<file path="src/rtl/downstream_vc_tracker_pkg.sv">
// Shared NoC sizing and the per-VC ownership states used by the downstream VC tracker.
package noc_params;

   localparam int VC_NUM      = 2;
   localparam int PORT_NUM    = 5;
   localparam int VC_TOTAL    = PORT_NUM * VC_NUM;
   localparam int BUFFER_SIZE = 8;
   localparam int CNT_W       = $clog2(BUFFER_SIZE + 1);

   typedef logic [CNT_W-1:0]    count_t;
   typedef logic [VC_TOTAL-1:0] vc_vec_t;

   localparam count_t COUNT_MAX = count_t'(BUFFER_SIZE);

   typedef enum logic [1:0] {
      IDLE     = 2'd0,
      ACTIVE   = 2'd1,
      DRAINING = 2'd2
   } vc_state_t;

endpackage

</file>
<file path="src/rtl/downstream_vc_tracker_if.sv">
// Bundle of per-VC event pulses into the tracker and its status vectors back out.
interface downstream_vc_tracker_if;
   import noc_params::*;

   vc_vec_t vc_allocated_i;
   vc_vec_t flit_sent_i;
   vc_vec_t tail_sent_i;
   vc_vec_t credit_i;
   vc_vec_t idle_downstream_vc_o;
   vc_vec_t credit_available_o;
   logic    error_o;

   modport master (
      output vc_allocated_i,
      output flit_sent_i,
      output tail_sent_i,
      output credit_i,
      input  idle_downstream_vc_o,
      input  credit_available_o,
      input  error_o
   );

   modport slave (
      input  vc_allocated_i,
      input  flit_sent_i,
      input  tail_sent_i,
      input  credit_i,
      output idle_downstream_vc_o,
      output credit_available_o,
      output error_o
   );

endinterface

</file>
<file path="src/rtl/downstream_vc_tracker_credit_counter.sv">
// Single downstream VC: credit counter, IDLE/ACTIVE/DRAINING ownership FSM and a
// combinational protocol-violation pulse for the current cycle.
module downstream_vc_credit_counter
   import noc_params::*;
(
   input  logic clk,
   input  logic rst,
   input  logic i_alloc,
   input  logic i_flit,
   input  logic i_tail,
   input  logic i_credit,
   output logic o_idle,
   output logic o_creditAvailable,
   output logic o_error
);

   count_t    r_count;
   vc_state_t r_state;

   count_t    w_nextCount;
   vc_state_t w_nextState;
   logic      w_sendLegal;
   logic      w_protoError;
   logic      w_underflow;
   logic      w_overflow;

   always_ff @(posedge clk or negedge rst) begin
      if (!rst) begin
         r_count <= COUNT_MAX;
         r_state <= IDLE;
      end else begin
         r_count <= w_nextCount;
         r_state <= w_nextState;
      end
   end

   // Flits are only honoured while ACTIVE; an illegal send flags an error and does not consume a credit.
   always_comb begin
      w_sendLegal  = i_flit && (r_state == ACTIVE);
      w_protoError = (i_alloc && (r_state != IDLE))
                   || (i_flit && (r_state != ACTIVE))
                   || (i_tail && !i_flit);
      w_underflow  = w_sendLegal && !i_credit && (r_count == '0);
      w_overflow   = i_credit && !w_sendLegal && (r_count == COUNT_MAX);

      w_nextCount = r_count;
      if (w_sendLegal && !i_credit && !w_underflow) begin
         w_nextCount = r_count - count_t'(1);
      end else if (i_credit && !w_sendLegal && !w_overflow) begin
         w_nextCount = r_count + count_t'(1);
      end

      w_nextState = r_state;
      case (r_state)
         IDLE: begin
            if (i_alloc) begin
               w_nextState = ACTIVE;
            end
         end
         ACTIVE: begin
            if (w_sendLegal && i_tail) begin
               w_nextState = (w_nextCount == COUNT_MAX) ? IDLE : DRAINING;
            end
         end
         DRAINING: begin
            if (w_nextCount == COUNT_MAX) begin
               w_nextState = IDLE;
            end
         end
         default: w_nextState = IDLE;
      endcase
   end

   assign o_idle            = (r_state == IDLE);
   assign o_creditAvailable = (r_count != '0);
   assign o_error           = w_protoError | w_underflow | w_overflow;

endmodule

</file>
<file path="src/rtl/downstream_vc_tracker.sv">
// Router output-side bookkeeping: one credit/ownership tracker per downstream VC plus
// a sticky error flag collecting every per-VC protocol violation.
module downstream_vc_tracker
   import noc_params::*;
(
   input  logic                   clk,
   input  logic                   rst,
   downstream_vc_tracker_if.slave bus
);

   vc_vec_t w_idle;
   vc_vec_t w_creditAvailable;
   vc_vec_t w_vcError;
   logic    r_error;

   for (genvar v = 0; v < VC_TOTAL; v++) begin : g_vc
      downstream_vc_credit_counter u_counter (
         .clk               (clk),
         .rst               (rst),
         .i_alloc           (bus.vc_allocated_i[v]),
         .i_flit            (bus.flit_sent_i[v]),
         .i_tail            (bus.tail_sent_i[v]),
         .i_credit          (bus.credit_i[v]),
         .o_idle            (w_idle[v]),
         .o_creditAvailable (w_creditAvailable[v]),
         .o_error           (w_vcError[v])
      );
   end

   // Once any VC misbehaves the flag stays up until the next reset.
   always_ff @(posedge clk or negedge rst) begin
      if (!rst) begin
         r_error <= 1'b0;
      end else begin
         r_error <= r_error | (|w_vcError);
      end
   end

   assign bus.idle_downstream_vc_o = w_idle;
   assign bus.credit_available_o   = w_creditAvailable;
   assign bus.error_o              = r_error;

endmodule

</file>
<file path="src/flat_wrapper.sv">
// flat-port wrapper written by rule: the top's interface ports become plain ports
module downstream_vc_tracker_flat import noc_params::*;
  (clk, rst, bus_vc_allocated_i, bus_flit_sent_i, bus_tail_sent_i, bus_credit_i, bus_idle_downstream_vc_o, bus_credit_available_o, bus_error_o);
  downstream_vc_tracker_if bus_i ();
  input  logic clk;
  input  logic rst;
  input wire logic [$bits(bus_i.vc_allocated_i)-1:0] bus_vc_allocated_i;
  input wire logic [$bits(bus_i.flit_sent_i)-1:0] bus_flit_sent_i;
  input wire logic [$bits(bus_i.tail_sent_i)-1:0] bus_tail_sent_i;
  input wire logic [$bits(bus_i.credit_i)-1:0] bus_credit_i;
  output wire logic [$bits(bus_i.idle_downstream_vc_o)-1:0] bus_idle_downstream_vc_o;
  output wire logic [$bits(bus_i.credit_available_o)-1:0] bus_credit_available_o;
  output wire logic [$bits(bus_i.error_o)-1:0] bus_error_o;
  assign bus_i.vc_allocated_i = bus_vc_allocated_i;
  assign bus_i.flit_sent_i = bus_flit_sent_i;
  assign bus_i.tail_sent_i = bus_tail_sent_i;
  assign bus_i.credit_i = bus_credit_i;
  assign bus_idle_downstream_vc_o = bus_i.idle_downstream_vc_o;
  assign bus_credit_available_o = bus_i.credit_available_o;
  assign bus_error_o = bus_i.error_o;
  downstream_vc_tracker u_core (.clk(clk), .rst(rst), .bus(bus_i));
endmodule
</file>
<file path="config.mk">
export PLATFORM = ihp-sg13g2
export DESIGN_NAME = downstream_vc_tracker_flat
export DESIGN_NICKNAME = d
export VERILOG_FILES = /design/src/rtl/downstream_vc_tracker_pkg.sv /design/src/rtl/downstream_vc_tracker_if.sv /design/src/rtl/downstream_vc_tracker_credit_counter.sv /design/src/rtl/downstream_vc_tracker.sv /design/src/flat_wrapper.sv
export SDC_FILE = /design/constraint.sdc
export NUM_CORES = 1
export LEC_CHECK = 0
export ABC_AREA = 1
export BUFFER_PORTS_ARGS = -buffer_cell sg13g2_buf_2
export CAP_MARGIN = 20
export CORE_ASPECT_RATIO = 0.8
export CORE_UTILIZATION = 45
export DETAILED_ROUTE_END_ITERATION = 16
export PLACE_DENSITY = 0.68
export SLEW_MARGIN = 15
export SYNTH_ARGS = -nofsm -noshare
export SYNTH_HDL_FRONTEND = slang
export SYNTH_SLANG_ARGS = --single-unit
</file>
<file path="constraint.sdc">
create_clock -name clk -period 1.18 [get_ports clk]
set_input_delay 0 -clock clk [delete_from_list [all_inputs] [get_ports clk]]
set_output_delay 0 -clock clk [all_outputs]
set_load 0.02 [all_outputs]
</file>
==> results of run 1 <==
power breakdown:
| group | switching [mW] | internal, mW | total [mW] |
|---|---|---|---|
| clock network | 0.758 | 2.03 | 2.79 |
| logic | 2.35 | 1.69 | 4.04 |
| registers | 0.560 | 4.23 | 4.79 |
timing repair:
action | 4_1_cts | 5_1_grt
hold buffers | 31 | 0
endpoints found under the hold margin | 24 | 0
resized for setup | 0 | 44
pin swaps | 1 | 26
setup buffers | 6 | 20
setup endpoints to repair | 3 | 14
cells by family (layout without fill, tap and decap cells):
kind of cell,after synthesis,after routing
AOI/OAI and AO/OA,67,67
buffers and inverters,133,270
and+or+nand+nor,330,330
xor gates and xnor gates,16,16
DFF,61,61
layer usage:
layer   track usage, %  vias up  routed length, um
Metal2            17.9     1894               7750
Metal3            12.8       97               6830
Metal5               0        -                  8
Metal4          0.0515        4                536
Metal1               -     2217                  -
metrics by stage:
stage	setup WS [ns]	TNS [ns]
detailed placement	-0.0137	-0.0137
global placement	0.0505	0
finish	0.00707	0
CTS	0.00126	0
floorplan	0.155	0
global route	-0.0862	-0.409
layout make-up:
type                    instances  area (um^2)
fillers                       845         6100
clock buffers                  17          749
repair buffers                145         1460
flip-flops and latches         61         3000
multi-input cells             413         3720
inverters                     105          586
clock inverters                 3         16.3
worst max-delay path by stage:
| stage | cells after the start | slack [ns] | end |
|---|---|---|---|
| after floorplan | 10 | 0.15 | u_core.g_vc[5].u_counter.r_state[1] |
| after global placement | 9 | 0.05 | u_core.g_vc[9].u_counter.r_state[1] |
| after detailed placement | 9 | -0.01 | u_core.g_vc[9].u_counter.r_state[1] |
| after CTS | 9 | 0.001 | u_core.g_vc[9].u_counter.r_state[1] |
| after global routing | 10 | -0.09 | u_core.g_vc[9].u_counter.r_state[1] |
| final | 9 | 0.007 | u_core.g_vc[9].u_counter.r_state[1] |
synthesized netlist by cell type, types with 7 or more instances:
cell type  count  area (um^2)
buf_1         22          160
nand2b_1      16          145
dfrbpq_1      61         2990
o21ai_1       34          308
nor2_1        43          312
nor3_1        20          181
nand3_1       52          472
nand4_1       11          120
nor2b_1       14          127
xnor2_1       12          174
inv_1        103          561
a21oi_1       23          209
a22oi_1        7         75.9
nand2_1      157         1140
sequential cells by signal (all words and copies together) (netlist names):
register	flops
u_core.g_vc.u_counter.r_state	20
u_core.bus.error_o	1
u_core.g_vc.u_counter.r_count	40
cell usage in the layout (no fill, tap or decap), types with 20 or more instances in the layout:
cell type,n
a21oi_1,20
buf_1,47
buf_2,66
dfrbpq_1,57
dlygate4sd3_1,31
inv_1,102
nand2_1,146
nand3_1,52
nor2_1,33
o21ai_1,34
tightest hold or removal path, delay by kind of cell:
kind	cells	cell delay [ns]
and+or+nand+nor	1	0.06
buffers and inverters	1	0.07
xor gates and xnor gates	1	0.08
AOI/OAI and AO/OA	1	0.08
==> results by group, run 1 <==
Run status
  • Outcome: complete, but fails checks
  • Failing checks: fanout limit

Timing
  • # setup viols final: 0
  • Pins over their fanout limit: 1
  • Slew Limit Fails: 0
  • RSZ-0062 raised after global routing: true
  • Period utilisation layout: 99.4%
  • Max_slew headroom: about nine tenths
  • Fmax: between 800 and 900 MHz
  • Worst Tran Pin Value: around 0.23 ns
  • Clock skew: 0.00432 ns
  • Fin crit period: roughly 1.2 ns
  • Hold WS: 0.0382 ns
  • Hold violation total from the final report: 0

CTS
  • Worst skew pair latency: 0.29 ns
  • CTS root buf: buf_8
  • H-tree Lvls: 4
  • Clock Tree Buf Depth: 2
  • Clk sinks: 61
  • Cts bufs inserted: 17
  • Reg clk slew, reported paths: roughly 0.030 ns
  • CTS tree: done

Place
  • Post-DP HPWL: between 10000 and 15000 um
  • Port Buffers: slightly above 60
  • Placer Congestion: just over 0.5
  • DP Area: 0.00789 mm^2
  • Placed cells: 668

Route
  • DRT antenna net count: 0
  • Total iterations of the first detailed-routing run: 7
  • Routed WL: ~15000 um
  • DR DRC count: 0
  • Via density: approximately 5.7
  • Routed vias: approximately 4200
  • Wire per inst: 20.3 um
  • First DRT Iteration DRCs: 227

Cells and area
  • Nets: 785
  • Share of post-route cells with drive strength above 1: a little under a fifth
  • Fin area: between 0.009 and 0.01 mm^2
  • Ant diodes: 0
  • Core Util, Final: about three fifths
  • Area grow syn2layout: 29.5%
  • Fin cells: around 740

Power and ir drop
  • LEAKAGE: around 450 nW
  • Max rail drop VDD: 25.7 mV
  • Total chip power: around 12 mW
  • Power Dens Cells: between 1000 and 1500 mW/mm^2

Hold path
  • Hold Path Sink: u_core.g_vc[4].u_counter.r_count[0]
  • Hold Crit Class: in2reg
  • Worst Hold Path Cells: 4
  • Hold_sp: bus_credit_i[4]

Critical path
  • Worst R2R End: u_core.g_vc[9].u_counter.r_state[1]
  • CP Class: reg2reg
  • Critical path data arrival time: around 1.3 ns
  • Worst r2r src: u_core.g_vc[9].u_counter.r_state[1]
  • CP startpoint: u_core.g_vc[9].u_counter.r_state[1]
  • CP required: 1.35 ns
  • Critical path launch point type: flip-flop
  • Max incr delay on CP: roughly 0.18 ns
  • Crit path cell chain: inv_2 > nand3_1 > nor2_2 > nand2_2 > nor2_2 > nor2_1 > xnor2_1 > nor3_2 > nor2_1
  • Slowest cell on the critical path: dfrbpq_1
  • Reg2Reg Depth: 9
  • R2R Setup Slk: around 0.007 ns
  • CP max FO: 4
  • Delay-heaviest family, CP: simple AND/OR/NAND/NOR gates
  • Crit. End Element: flip-flop
  • CP bufs+invs: 1

Global routing
  • First-pass GRT wire length: 23200 um
  • Initial antenna violation count: 0
  • Largest net degree at the start of global routing: 17
  • Gr ovfl total: 0
  • Tot GR Track Use: 7.56%
  • Vias in the first global route: around 4000

Yosys
  • Cell Area, Synth: 0.00736 mm^2
  • Largest family of logic cells by synthesized area: simple AND/OR/NAND/NOR gates
  • Mapped Nets: 649
  • Mux share of post-synthesis cell area: 0%
  • Syn_area_per_cell: roughly 12 um^2
  • Post-synthesis simple-gate area fraction: a little over a third
  • Post-synthesis compound-gate area fraction: around 8.6%
  • Post-synthesis sequential area ratio: 40.6%
  • XOR/XNOR share of the synthesized area: around 3.2%
  • Number of synthesis warnings: 1
  • Main synth FF type: dfrbpq_1
  • Mapped Cells: around 610
  • Flops & latches, synth: 61
  • Yosys cell types: 29

Die
  • I/O pins: 63
  • Core Region: about 0.016 mm^2
  • Die extent in y: around 150 um
  • TAP cells: 0
  • Die W: ~180 um
  • Initial Util: between 40 and 50%
  • Rows: 29
  • Die area: 0.0266 mm^2

Run
  • Max-cap viol count: 0
No activity file was read; power rests on OpenSTA's default activity.
==> run 2, diff against run 1 <==
--- a/config.mk
+++ b/config.mk
@@ -7,12 +7,13 @@
 export LEC_CHECK = 0
 export ABC_AREA = 1
 export BUFFER_PORTS_ARGS = -buffer_cell sg13g2_buf_2
-export CAP_MARGIN = 20
+export CAP_MARGIN = 15
 export CORE_ASPECT_RATIO = 0.8
 export CORE_UTILIZATION = 45
 export DETAILED_ROUTE_END_ITERATION = 16
-export PLACE_DENSITY = 0.68
+export PLACE_DENSITY = 0.67
 export SLEW_MARGIN = 15
 export SYNTH_ARGS = -nofsm -noshare
 export SYNTH_HDL_FRONTEND = slang
+export SYNTH_HIERARCHICAL = 1
 export SYNTH_SLANG_ARGS = --single-unit
==> run 2 against run 1 <==
Compared with the run above:
- the flow still finishes with violations (fanout limit)
- non-clock buffer count decreased by 8
- routed wire length rose by 6.4%
- via count is 15% higher
- clock-buffer cell count unchanged
- area after synthesis increased by 13%
- maximum frequency up 3.5%
- power increased by 6.7%
- sequential share of layout area shrank 2.8 points
- combinational power up 13%
- global-route usage fell by 0.19 points
==> results by group, run 2 <==
Run status
  • Outcome: complete, but fails checks
  • Failing checks: fanout limit

Global routing
  • Vias in the first global route: 4659 (+15%)
  • Initial antenna violation count: 0 (unchanged)
  • First-pass GRT wire length: 25700 um (+11%)
  • Gr ovfl total: 0 (unchanged)
  • Largest net degree at the start of global routing: 17 (unchanged)
  • Tot GR Track Use: 7.37% (-0.19 points)

Yosys
  • Mapped Nets: 766 (+18%)
  • Cell Area, Synth: 0.00831 mm^2 (+13%)
  • Synth top area share: 36.0% (-4.7 points)
  • Number of synthesis warnings: 14 (+13)
  • Mux share of post-synthesis cell area: 0% (unchanged)
  • Ranking of synthesized cells by area: dfrbpq_1 36%, nand2_1 17%, nand3_1 9.0%
  • Syn_area_per_cell: 11.5 um^2 (-5.3%)
  • Count leader, synth: nand2_1
  • Yosys cell types: 19 (-34%)
  • Post-synthesis simple-gate area fraction: 47.3% (+11 points)
  • Flops & latches, synth: 61 (unchanged)
  • Largest area contributor in the synthesized netlist: dfrbpq_1
  • Largest family of logic cells by synthesized area: simple AND/OR/NAND/NOR gates
  • Post-synth top cells: 189 x nand2_1, 135 x inv_1, 82 x nand3_1
  • Post-synthesis compound-gate area fraction: 6.63% (-1.9 points)
  • Main synth FF type: dfrbpq_1
  • Post-synthesis sequential area ratio: 36.0% (-4.7 points)
  • XOR/XNOR share of the synthesized area: 0% (-3.2 points)
  • Mapped Cells: 724 (+19%)

Die
  • Initial Util: 46.8% (-0.30 points)
  • Core Region: 0.0178 mm^2 (+14%)
  • Rows: 31 (+6.9%)
  • I/O pins: 63 (unchanged)
  • Die W: 187 um (+5.1%)
  • TAP cells: 0 (unchanged)
  • Die extent in y: 157 um (+4.8%)
  • Die area: 0.0293 mm^2 (+10%)

CTS
  • CTS tree: done
  • Clock Tree Buf Depth: 2 (unchanged)
  • CTS root buf: buf_8
  • H-tree Lvls: 4 (unchanged)
  • Cts bufs inserted: 17 (unchanged)
  • Worst skew pair latency: 0.29 ns (about the same)
  • Reg clk slew, reported paths: 0.03 ns (about the same)
  • Clk sinks: 61 (unchanged)

Power and ir drop
  • Max rail drop VDD: 9.58 mV (-63%)
  • Power Dens Cells: 1180 mW/mm^2 (-3.4%)
  • LEAKAGE: 516 nW (+15%)

Timing
  • Fmax: 882 MHz (+3.5%)
  • Clock skew: 0.00319 ns (-0.00113 ns)
  • TNS Setup: 0 ns (unchanged)
  • Pins over their fanout limit: 1 (unchanged)
  • Max_slew headroom: 89.8% (-1.1 points)
  • Period utilisation layout: 96.1% (-3.3 points)
  • Worst Tran Pin Value: 0.256 ns (+0.0265 ns)
  • # setup viols final: 0 (unchanged)
  • Fin crit period: 1.13 ns (-0.0392 ns)
  • Slew Limit Fails: 0 (unchanged)
  • Hold violation total from the final report: 0 (unchanged)
  • Fin worst setup slack: 0.0463 ns (+0.0392 ns)

Critical path
  • CP Class: reg2reg
  • CP bufs+invs: 1 (unchanged)
  • Critical path data arrival time: 1.31 ns (-0.03 ns)
  • CP max FO: 5 (+1)
  • Slowest cell on the critical path: nand3_1
  • Cell repeated most along the worst path: nand2_1
  • Critical path launch point type: flip-flop
  • Max incr delay on CP: 0.22 ns (+0.04 ns)
  • Crit path cell chain: nand3_1 > and2_1 > buf_1 > nand2_1 > nand2_1 > nand2_1 > nand2_2 > nor2_1 > a21oi_2
  • CP required: 1.35 ns (about the same)
  • Delay-heaviest family, CP: simple AND/OR/NAND/NOR gates
  • Crit. End Element: flip-flop

Route
  • Routed WL: 16100 um (+6.4%)
  • Post-route Metal2 wirelength: 8780 um (+13%)
  • Routed wl Metal3: 6820 um (-0.21%)
  • Routed vias: 4843 (+15%)
  • Wire per inst: 18.3 um (-10%)
  • First DRT Iteration DRCs: 288 (+27%)
  • DRT antenna net count: 0 (unchanged)
  • DR DRC count: 0 (unchanged)
  • Total iterations of the first detailed-routing run: 4 (-3)
  • Metal4 WL: 500 um (-6.7%)
  • Via density: 5.50 (-2.9%)

Cells and area
  • Max reg flops: 40 (unchanged)
  • Nets: 922 (+17%)
  • Fin area: 0.0105 mm^2 (+10%)
  • # fillers: 1005 (+19%)
  • Area grow syn2layout: 26.6%
  • Ant diodes: 0 (unchanged)
  • Core Util, Final: 59.2% (-1.8 points)
  • Reg with most FFs: u_core/g_vc.u_counter/r_count
  • Most common cell after layout, fill and taps aside: nand2_1
  • Most frequent cells in the layout: 187 x nand2_1, 138 x inv_1, 82 x nand3_1, 65 x buf_2, 48 x dfrbpq_1
  • Share of post-route cells with drive strength above 1: 19.6% (+1.4 points)

Hold path
  • Hold Crit Class: in2async

Place
  • Placer Congestion: 0.502 (-2.7%)
  • DP Area: 0.00900 mm^2 (+14%)
  • Place WS: 0.0271 ns (+0.0409 ns)
  • Port Buffers: 62 (unchanged)
  • Post-DP HPWL: 12400 um (+9.7%)

Run
  • Max-cap viol count: 0 (unchanged)
run 2: cell count changes after synthesis, moves of 22 or more:
| cell | change |
|---|---|
| inv_1 | +32 |
| nand3_1 | +30 |
| nand2_2 | +32 |
| nand2_1 | +32 |
| buf_1 | -22 |
run 2: report_power, final:
group          switching (mW)  internal, mW
registers               0.783          4.25
logic                    2.68          1.89
clock network           0.764          2.03
run 2: worst register-to-register path, stage by stage (launching register included):
cell      delay (ns)
dfrbpq_1        0.21
nand3_1         0.22
and2_1          0.15
buf_1           0.07
nand2_1         0.05
nand2_1         0.05
nand2_1         0.04
nand2_2         0.06
nor2_1          0.09
a21oi_2         0.07
run 2: cells by family (layout without fill, tap and decap cells):
| group | count (synthesis) | in the layout |
|---|---|---|
| AO/OA/AOI/OAI | 58 | 58 |
| buffers and inverters | 145 | 302 |
| flip-flops | 61 | 61 |
| AND/OR/NAND/NOR | 460 | 460 |
run 2: path summary, 6_finish.rpt:
path,from,endpoint,slack [ns],depth (start not counted)
worst min register to register,u_core/g_vc[0].u_counter/r_count[2],u_core/g_vc[0].u_counter/r_count[2],0.35,2
min in group clk,bus_credit_i[7],u_core/g_vc[7].u_counter/r_count[3],0.01,5
worst min-delay path,rst,u_core/g_vc[4].u_counter/r_state[1],0.01,2
max in group asynchronous,rst,u_core/bus.error_o,0.85,3
worst max register to register,u_core/g_vc[0].u_counter/r_state[0],u_core/g_vc[0].u_counter/r_state[1],0.05,9
worst max-delay path,u_core/g_vc[0].u_counter/r_state[0],u_core/g_vc[0].u_counter/r_state[1],0.05,9
run 2: per-stage QoR:
stage,hold WS (ns),total power [mW],std cells
2_1_floorplan,0.0970,7.91,724
3_3_place_gp,0.202,8.92,803
3_5_place_dp,0.205,9.10,803
4_1_cts,0.0000147,12.2,853
5_1_grt,0.00562,13.2,881
6_report,0.0104,12.4,881
run 2: area by class of cell:
class,instances,area [um^2],area share (%)
inverter,145,844,8.02
multi-input combinational,518,4520,42.9
clock inverter,3,16.3,0.155
clock buffer,17,749,7.12
timing repair buffer,137,1380,13.2
sequential,61,3010,28.6
run 2: repair_timing:
item | in CTS | in global routing
endpoints found under the hold margin | 21 | 0
resized for setup | 0 | 23
setup buffers | 0 | 28
hold buffers | 30 | 0
endpoints found under the setup margin | 0 | 12
run 2: layer usage:
metal	GRT usage, %	part of all wire, %	vias to the layer above
Metal4	0.169	3.1	0
Metal1	-	-	2640
Metal3	11.6	42	112
Metal5	0	0	-
Metal2	18.3	55	2091
==> run 3, diff against run 2 <==
--- a/config.mk
+++ b/config.mk
@@ -8,7 +8,6 @@
 export ABC_AREA = 1
 export BUFFER_PORTS_ARGS = -buffer_cell sg13g2_buf_2
 export CAP_MARGIN = 15
-export CORE_ASPECT_RATIO = 0.8
 export CORE_UTILIZATION = 45
 export DETAILED_ROUTE_END_ITERATION = 16
 export PLACE_DENSITY = 0.67
==> run 3 against run 2 <==
Compared with the run above:
- clock skew rose by 0.0046 ns
- sequential power fell by 1%
- flip-flop and latch count did not move
- critical path type unchanged
- hold slack improved by 0.029 ns
- critical path depth is 3 higher
- routed wire length fell by 1.4%
- power decreased by 9.3%
- the run ends with fanout limit, setup timing unresolved
==> results by group, run 3 (synthesis gave the netlist of run 2 again) <==
Critical path
  • Crit. End Element: flip-flop
  • Max incr delay on CP: 0.21 ns (about the same)
  • Cell repeated most along the worst path: buf_1
  • Slowest cell on the critical path: dfrbpq_2
  • CP required: 1.39 ns (+0.04 ns)
  • Critical path data arrival time: 1.40 ns (+0.09 ns)
  • Critical path launch point type: flip-flop
  • CP Class: reg2reg
  • CP max FO: 4 (-1)
  • Crit path cell chain: buf_1 > buf_1 > buf_1 > buf_1 > buf_1 > buf_1 > buf_1 > buf_1 > buf_1 > nand2_1 > o21ai_1 > nor2b_1

Route
  • DRT antenna net count: 0 (unchanged)
  • Wire per inst: 17.5 um (-4.3%)
  • Total iterations of the first detailed-routing run: 4 (unchanged)
  • Routed WL: 15900 um (-1.4%)
  • Routed vias: 4974 (+2.7%)
  • First DRT Iteration DRCs: 293 (+1.7%)
  • Via density: 5.48 (-0.24%)
  • DR DRC count: 0 (unchanged)

Die
  • Die area: 0.0292 mm^2 (-0.21%)
  • Die extent in y: 171 um (+9.2%)
  • TAP cells: 0 (unchanged)
  • Core Region: 0.0179 mm^2 (+0.76%)
  • Initial Util: 46.4% (-0.35 points)
  • Rows: 35 (+13%)
  • I/O pins: 63 (unchanged)
  • Die W: 171 um (-8.6%)

Run status
  • Outcome: complete, but fails checks
  • Failing checks: fanout limit, setup timing

Global routing
  • Tot GR Track Use: 7.35% (-0.017 points)
  • Gr ovfl total: 0 (unchanged)
  • GR Util Metal2: 19.1% (+0.78 points)
  • Largest net degree at the start of global routing: 17 (unchanged)
  • First-pass GRT wire length: 25500 um (-0.65%)
  • GRT Metal4 Usage: 0.0313% (-0.14 points)
  • Metal3 usage: 11.1% (-0.54 points)
  • Top Usage Layer GRT: Metal2
  • Vias in the first global route: 4635 (-0.52%)
  • Initial antenna violation count: 0 (unchanged)

CTS
  • H-tree Lvls: 4 (unchanged)
  • Clk sinks: 61 (unchanged)
  • Clock Tree Buf Depth: 2 (unchanged)
  • CTS root buf: buf_4
  • CTS tree: done
  • Worst skew pair latency: 0.33 ns (+0.04 ns)
  • Reg clk slew, reported paths: 0.03 ns (about the same)
  • Cts bufs inserted: 17 (unchanged)

Hold path
  • Hold Crit Class: in2reg

Cells and area
  • Most common cell after layout, fill and taps aside: nand2_1
  • Nets: 948 (+2.8%)
  • Share of post-route cells with drive strength above 1: 18.7% (-0.89 points)
  • Most frequent cells in the layout: 183 x nand2_1, 138 x inv_1, 82 x nand3_1, 67 x buf_2, 57 x dfrbpq_1
  • # fillers: 1025 (+2.0%)
  • Reg with most FFs: u_core/g_vc.u_counter/r_count
  • Ant diodes: 0 (unchanged)
  • Area grow syn2layout: 26.7%
  • Footprint of the multi-input gates: 0.00452 mm^2 (+0.16%)
  • Max reg flops: 40 (unchanged)
  • Reg area: 0.00300 mm^2 (-0.54%)

Place
  • Post-DP HPWL: 12100 um (-2.3%)
  • Place WS: 0.0414 ns (+0.0143 ns)
  • Placer Congestion: 0.512 (+2.1%)
  • Port Buffers: 62 (unchanged)

Timing
  • Period utilisation layout: 101% (+4.8 points)
  • Clock skew: 0.00783 ns (+0.00464 ns)
  • TNS Setup: -0.0103 ns (-0.0103 ns)
  • Max_slew headroom: 90.2% (+0.42 points)
  • Fmax: 840 MHz (-4.8%)
  • Fin worst setup slack: -0.0103 ns (-0.0566 ns)
  • RSZ-0062 raised after global routing: true
  • # setup viols final: 1 (+1)
  • Worst Tran Pin Value: 0.245 ns (-0.0106 ns)
  • Slew Limit Fails: 0 (unchanged)
  • Pins over their fanout limit: 1 (unchanged)
  • Hold violation total from the final report: 0 (unchanged)
  • Fin crit period: 1.19 ns (+0.0566 ns)

Run
  • Max-cap viol count: 0 (unchanged)

Power and ir drop
  • Power Dens Cells: 1070 mW/mm^2 (-9.4%)
  • Max rail drop VDD: 32.9 mV (+240%)
  • LEAKAGE: 519 nW (+0.56%)
==> run 3: where the power goes <==
| part | switching (mW) | internal, mW | total (mW) |
|---|---|---|---|
| Combinational | 2.68 | 1.98 | 4.66 |
| Clock | 0.575 | 1.03 | 1.60 |
| Sequential | 0.760 | 4.21 | 4.97 |
| Total | 4.01 | 7.22 | 11.2 |
==> run 3: per-stage QoR <==
step	total power, mW	area [um^2]	hold WS (ns)	util [%]	instances
finish	11.2	10500	0.0398	58.8	907
detailed placement	9.05	9000	0.201	50.2	801
floorplan	7.91	8310	0.0970	-	724
global placement	8.92	9000	0.198	50.2	801
CTS	11.0	10200	0.0208	57.0	870
global route	12.1	10500	0.0432	58.8	907
==> run 3: worst max-delay path, delay by kind of cell (launching register included) <==
family                 cells  cell delay, ns
buffers and inverters      9            0.65
DFF                        1            0.21
and+or+nand+nor            2            0.16
AOI/OAI and AO/OA          1            0.04
==> run 3: cell type report <==
| type | count | area share, % |
|---|---|---|
| Timing Repair Buffer | 163 | 16.7 |
| Sequential cell | 61 | 28.4 |
| Clock inverter | 3 | 0.155 |
| Inverter | 145 | 8.01 |
| Multi-Input combinational cell | 518 | 42.9 |
| Clock buffer | 17 | 3.72 |
==> run 3: worst paths after layout <==
path,slack [ns],from,cells past startpoint,end
min reg2reg,0.33,u_core/g_vc[0].u_counter/r_count[2],2,u_core/g_vc[0].u_counter/r_count[2]
max in group asynchronous,0.56,rst,4,u_core/g_vc[6].u_counter/r_state[0]
max,-0.01,u_core/g_vc[6].u_counter/r_state[1],12,u_core/g_vc[6].u_counter/r_state[1]
min in group asynchronous,0.26,rst,2,u_core/g_vc[2].u_counter/r_count[2]
min,0.04,bus_flit_sent_i[3],6,u_core/g_vc[3].u_counter/r_count[0]
max reg2reg,-0.01,u_core/g_vc[6].u_counter/r_state[1],12,u_core/g_vc[6].u_counter/r_state[1]
==> run 3: metal layers <==
layer	routed length [um]	vias to the layer above	share of wire, %
Metal5	0	-	0
Metal4	638	0	4.0
Metal3	6530	127	41
Metal2	8690	2159	55
Metal1	-	2688	-
==> run 3: what timing repair did <==
item / in CTS / in global routing
resized for setup: 0 / 16
hold endpoints to repair: 31 / 0
hold buffers: 49 / 0
endpoints found under the setup margin: 0 / 10
setup buffers: 0 / 37
